$ cat src/rtl/pc_issue_unit.sv
// rtl/pc_issue_unit.sv - fetch PC register with valid/ready issue, commit gating and redirect
// Optional PC_ALIGN_CHK_EN traps misaligned targets into HALT instead of truncating them.
module pc_issue_unit #(
  parameter int unsigned DATA_WIDTH = 32,
  parameter logic [DATA_WIDTH-1:0] RESET_VECTOR = 32'h8000_0000,
  parameter int unsigned ILEN_BYTES = 4,
  parameter int unsigned MAX_INFLIGHT = 1,
  localparam int unsigned CNT_W = $clog2(MAX_INFLIGHT + 1)
) (
  input  logic                  clk,
  input  logic                  rst,
  input  logic                  stall,
  output logic                  pc_valid,
  input  logic                  pc_ready,
  output logic [DATA_WIDTH-1:0] pc,
  input  logic                  commit_valid,
  input  logic [DATA_WIDTH-1:0] commit_npc,
  input  logic                  redirect_valid,
  input  logic [DATA_WIDTH-1:0] redirect_pc,
  output logic [CNT_W-1:0]      inflight,
  output logic                  pc_fault
);

  localparam logic [DATA_WIDTH-1:0] LOW_MASK = DATA_WIDTH'(ILEN_BYTES - 1);
  localparam logic [DATA_WIDTH-1:0] ILEN_INC = DATA_WIDTH'(ILEN_BYTES);
  localparam logic [CNT_W-1:0]      MAX_CNT  = CNT_W'(MAX_INFLIGHT);

  typedef enum logic [1:0] {BOOT, ISSUE, WAIT, HALT} state_t;

  state_t                state_q, state_d;
  logic [DATA_WIDTH-1:0] pc_q, pc_d;
  logic                  pc_valid_q, pc_valid_d;
  logic [CNT_W-1:0]      inflight_q, inflight_d;
  logic                  pc_fault_q, pc_fault_d;

  logic                  handshake;
  logic                  commit_take;
  logic [CNT_W-1:0]      cnt_after;
  logic                  redirect_bad;
  logic                  npc_bad;

`ifdef PC_ALIGN_CHK_EN
  assign redirect_bad = (redirect_pc & LOW_MASK) != '0;
  assign npc_bad      = (commit_npc & LOW_MASK) != '0;
`else
  assign redirect_bad = 1'b0;
  assign npc_bad      = 1'b0;
`endif

  always_comb begin
    state_d     = state_q;
    pc_d        = pc_q;
    pc_valid_d  = pc_valid_q;
    inflight_d  = inflight_q;
    pc_fault_d  = pc_fault_q;
    handshake   = pc_valid_q & pc_ready;
    // A commit with nothing outstanding is dropped so the counter cannot underflow.
    commit_take = commit_valid && (inflight_q != '0) && (state_q != HALT);
    cnt_after   = inflight_q + CNT_W'(handshake) - CNT_W'(commit_take);

    if (redirect_valid) begin
      inflight_d = '0;
      if (redirect_bad) begin
        state_d    = HALT;
        pc_d       = redirect_pc;
        pc_valid_d = 1'b0;
        pc_fault_d = 1'b1;
      end else begin
        pc_d       = redirect_pc & ~LOW_MASK;
        pc_fault_d = 1'b0;
        pc_valid_d = !stall;
        state_d    = stall ? WAIT : ISSUE;
      end
    end else begin
      case (state_q)
        BOOT: begin
          if (!stall) begin
            state_d    = ISSUE;
            pc_valid_d = 1'b1;
          end
        end
        ISSUE: begin
          inflight_d = cnt_after;
          if (handshake) begin
            if (MAX_INFLIGHT == 1) begin
              state_d    = WAIT;
              pc_valid_d = 1'b0;
            end else begin
              pc_d = pc_q + ILEN_INC;
              if ((cnt_after == MAX_CNT) || stall) begin
                state_d    = WAIT;
                pc_valid_d = 1'b0;
              end
            end
          end
        end
        WAIT: begin
          inflight_d = cnt_after;
          if ((MAX_INFLIGHT == 1) && commit_take && npc_bad) begin
            state_d    = HALT;
            pc_d       = commit_npc;
            pc_valid_d = 1'b0;
            pc_fault_d = 1'b1;
          end else begin
            if ((MAX_INFLIGHT == 1) && commit_take) begin
              pc_d = commit_npc & ~LOW_MASK;
            end
            if (!stall && (cnt_after < MAX_CNT)) begin
              state_d    = ISSUE;
              pc_valid_d = 1'b1;
            end
          end
        end
        HALT: begin
          pc_valid_d = 1'b0;
        end
      endcase
    end
  end

  always_ff @(posedge clk or posedge rst) begin
    if (rst) begin
      state_q    <= BOOT;
      pc_q       <= RESET_VECTOR;
      pc_valid_q <= 1'b0;
      inflight_q <= '0;
      pc_fault_q <= 1'b0;
    end else begin
      state_q    <= state_d;
      pc_q       <= pc_d;
      pc_valid_q <= pc_valid_d;
      inflight_q <= inflight_d;
      pc_fault_q <= pc_fault_d;
    end
  end

  assign pc       = pc_q;
  assign pc_valid = pc_valid_q;
  assign inflight = inflight_q;
  assign pc_fault = pc_fault_q;

endmodule

$ cat config.mk
export PLATFORM = ihp-sg13g2
export DESIGN_NAME = pc_issue_unit
export DESIGN_NICKNAME = d
export VERILOG_FILES = /design/src/rtl/pc_issue_unit.sv
export SDC_FILE = /design/constraint.sdc
export NUM_CORES = 1
export LEC_CHECK = 0
export ABC_AREA = 1
export ABC_CLOCK_PERIOD_IN_PS = 800
export BUFFER_PORTS_ARGS = -buffer_cell sg13g2_buf_2
export CAP_MARGIN = 20
export CORE_AREA = 18 18 134 137
export DETAILED_ROUTE_END_ITERATION = 6
export DIE_AREA = 0 0 152 155
export GPL_ROUTABILITY_DRIVEN = 1
export PLACE_DENSITY = 0.52
export SLEW_MARGIN = 10
export SYNTH_ARGS = -nofsm -noshare
export SYNTH_HDL_FRONTEND = slang
export SYNTH_SLANG_ARGS = --single-unit
$ cat constraint.sdc
create_clock -name clk -period 0.8 [get_ports clk]
set_input_delay 0.08 -clock clk [delete_from_list [all_inputs] [get_ports clk]]
set_output_delay 0.08 -clock clk [all_outputs]
set_load 0.02 [all_outputs]
==> impl_metrics.tcl <==
set metrics [dict create \
    status "finished, violations left" \
    violations "negative setup slack" \
    cts.sinks 34 \
    ant_nets 0 \
    top_usage_layer "Metal2" \
    peakVddDrop_v 0.00742 \
    core_area_mm2 0.0136 \
    via_per_inst 4.82 \
    wl_per_cell_um 22.8 \
    grt_pass1_vias 1877 \
    crit_top_cell "nand2_2" \
    die_h_um 155 \
    power.share.combinational 0.276 \
    placedCellCount 335 \
    io_buffers 97 \
    grt_setup_unrepaired "true" \
    ios 105 \
    gr-usage-metal4 0 \
    ys_seq_elements 34 \
    cts_inserted_buffers 9 \
    nets 422 \
    grt_max_degree 9 \
    min_path_type "in2reg" \
    crit_path_max_fanout 3 \
    fin_crit_ns 0.930 \
    p_leak_nw 573 \
    root_buffer "buf_4" \
    p_sw_mw 1.24 \
    layout.cells.non_filler 357 \
    final_max_slew_viol_count 0 \
    finClkSkew_ns 0.00706 \
    diodes 0 \
    cp.arrival_ns 1.05 \
    place_worst_setup_slack_ns -0.154 \
    seq_area_frac_synth 0.506 \
    ctsLongestPathBuffers 2 \
    finalCritPeriodShare 1.16 \
    tightest_slew_ns 0.157 \
    clk_pin_slew_ns 0.05 \
    grt_util_metal3 0.0797 \
    fin_util 0.354 \
    fill_cells 931 \
    path_class "reg2reg" \
    timing.hold.ws_ns 0.0721 \
    p_per_area_mw_per_mm2 1050 \
    htree_num_levels 3 \
    rows 31 \
    finalHoldViolCount 0 \
    synth_area_per_cell_um2 15.7 \
    crit_family "simple AND/OR/NAND/NOR gates" \
    yosysWarnings 1 \
    internal_power_mw 3.78 \
    clkLatencyLatePin_ns 0.23 \
    place.gp.congestion 0.530 \
    pwr-share-clk 0.176 \
    endpoint_kind "flop" \
    use_metal2 0.120 \
    cts_tree "done" \
    grt_pass1_wl_um 12400 \
    hold_buffers 0 \
    cp_slowest_stage_delay_ns 0.21 \
    placed_area_mm2 0.00438 \
    dieWidth_um 152 \
    crit_buf_inv 1 \
    cp-start-kind "flop" \
    switching_share 0.247 \
    dieArea_mm2 0.0236 \
    num_vias 1721 \
    layout-drive-gt1-share 0.429 \
    firstDrtPassIters 4 \
    maxCapViolations 0 \
    ys_types 21 \
    drc 0 \
    cp.required_ns 0.92 \
    synth_cells 209 \
    drv_fanout 0 \
    antenna_found_initial 0 \
    setup_viol 33 \
    overflow 0 \
    wl_um 8160 \
    crit_chain "nand2_1 > nand2_2 > nand2_2 > nand2_2 > nand4_1 > nand3b_1 > buf_1 > nand2_1" \
    hpwlAfterDp_um 6620 \
    taps 0 \
    drt_iter0_markers 71 \
    start_util 0.243 \
    syn_to_final_growth_pct 45.8 \
    design_area_mm2 0.00480 \
    grt_usage 0.0486 \
    max_freq_mhz 1080 \
    power_frac_seq 0.548 \
    crit_slowest_cell "dfrbpq_2" \
    timing.final.ws_setup_ns -0.130 \
    netlist_area_mm2 0.00329 \
    slew_headroom 0.938 \
]
## cells in the mapped netlist
| cell | n | share of area |
|---|---|---|
| buf_16 | 1 | 0.014 |
| inv_1 | 5 | 0.0083 |
| and2_1 | 1 | 0.0028 |
| a22oi_1 | 1 | 0.0033 |
| nand4_1 | 1 | 0.0033 |
| nor2_1 | 31 | 0.068 |
| buf_1 | 7 | 0.015 |
| nand2b_1 | 29 | 0.080 |
| buf_4 | 1 | 0.0044 |
| o21ai_1 | 33 | 0.091 |
| tielo | 1 | 0.0022 |
| buf_2 | 1 | 0.0028 |
| nor3_1 | 2 | 0.0055 |
| nand3b_1 | 1 | 0.0039 |
| nand3_1 | 5 | 0.014 |
| buf_8 | 7 | 0.050 |
| a21oi_1 | 29 | 0.080 |
| nand2_1 | 16 | 0.035 |
| nor2_2 | 1 | 0.0033 |
| inv_4 | 2 | 0.0066 |
| dfrbpq_1 | 34 | 0.51 |
## placed cells by master (no fill, tap or decap)
cell,netlist,layout
a21oi_1,29,25
a21oi_2,0,4
a22oi_1,1,1
and2_1,1,1
buf_1,7,28
buf_16,1,1
buf_2,1,104
buf_4,1,10
buf_8,7,14
dfrbpq_1,34,30
dfrbpq_2,0,4
inv_1,5,9
inv_2,0,2
inv_4,2,2
nand2_1,16,13
nand2_2,0,3
nand2b_1,29,29
nand3_1,5,5
nand3b_1,1,1
nand4_1,1,1
nor2_1,31,24
nor2_2,1,8
nor3_1,2,1
nor3_2,0,1
o21ai_1,33,33
tielo,1,3
## routing by layer
metal	up-vias	wire, um
Metal3	4	3760
Metal1	1005	-
Metal4	0	18
Metal5	-	0
Metal2	712	4380
## kinds of logic after synthesis
| kind of cell | share of synthesized area |
|---|---|
| AO/OA/AOI/OAI | 0.174 |
| buffers and inverters | 0.101 |
| AND/OR/NAND/NOR | 0.216 |
| flip-flops | 0.506 |
| other | 0.00221 |
## registers in the layout, indices dropped and copies added (netlist names)
register / count
inflight: 1
pc: 30
pc_valid: 1
state_q: 2
## power groups by stage
stage | clock network, mW | logic, mW | registers [mW]
4_1_cts | 0.926 | 1.27 | 2.75
3_5_place_dp | 0 | 1.20 | 2.77
3_3_place_gp | 0 | 1.19 | 2.77
6_report | 0.887 | 1.39 | 2.75
5_1_grt | 1.01 | 1.53 | 2.78
2_1_floorplan | 0 | 0.507 | 2.92
## worst reg2reg max path: cells and delay by family (launching register included)
kind                   cells  stage delay (ns)
AND/OR/NAND/NOR            7             0.53
flip-flops                 1             0.21
buffers and inverters      1             0.09
## worst paths after layout
check / start / endpoint / slack [ns] / cells past startpoint
min in group asynchronous: rst / pc[11] / 0.14 / 2
max in group asynchronous: rst / pc[30] / 0.42 / 4
worst min register to register: pc[2] / pc[2] / 0.30 / 2
worst max-delay path: state_q[1] / pc_valid / -0.13 / 8
worst max register to register: state_q[1] / pc_valid / -0.13 / 8
worst min-delay path: redirect_pc[31] / pc[31] / 0.07 / 4
## layout make-up
type | count | area [um^2] | area share
Timing Repair Buffer | 147 | 1530 | 0.319
Clock inverter | 6 | 32.7 | 0.00681
Sequential cell | 34 | 1670 | 0.349
Clock buffer | 10 | 138 | 0.0287
Tie cell | 3 | 21.8 | 0.00454
Inverter | 7 | 52.6 | 0.0110
Multi-Input combinational cell | 150 | 1350 | 0.281
## repair_timing
| action | CTS | global route |
|---|---|---|
| resized for setup | 15 | 17 |
| pin swaps | 2 | 6 |
| setup endpoints to repair | 34 | 35 |
| setup buffers | 4 | 2 |
## metrics by stage
step | total power [mW] | TNS, ns
final | 5.03 | -3.56
after global placement | 3.95 | -2.82
after floorplan | 3.43 | -1.52
after detailed placement | 3.97 | -3.97
after global routing | 5.32 | -6.18
after CTS | 4.95 | -3.63
No activity file was read; power rests on OpenSTA's default activity.
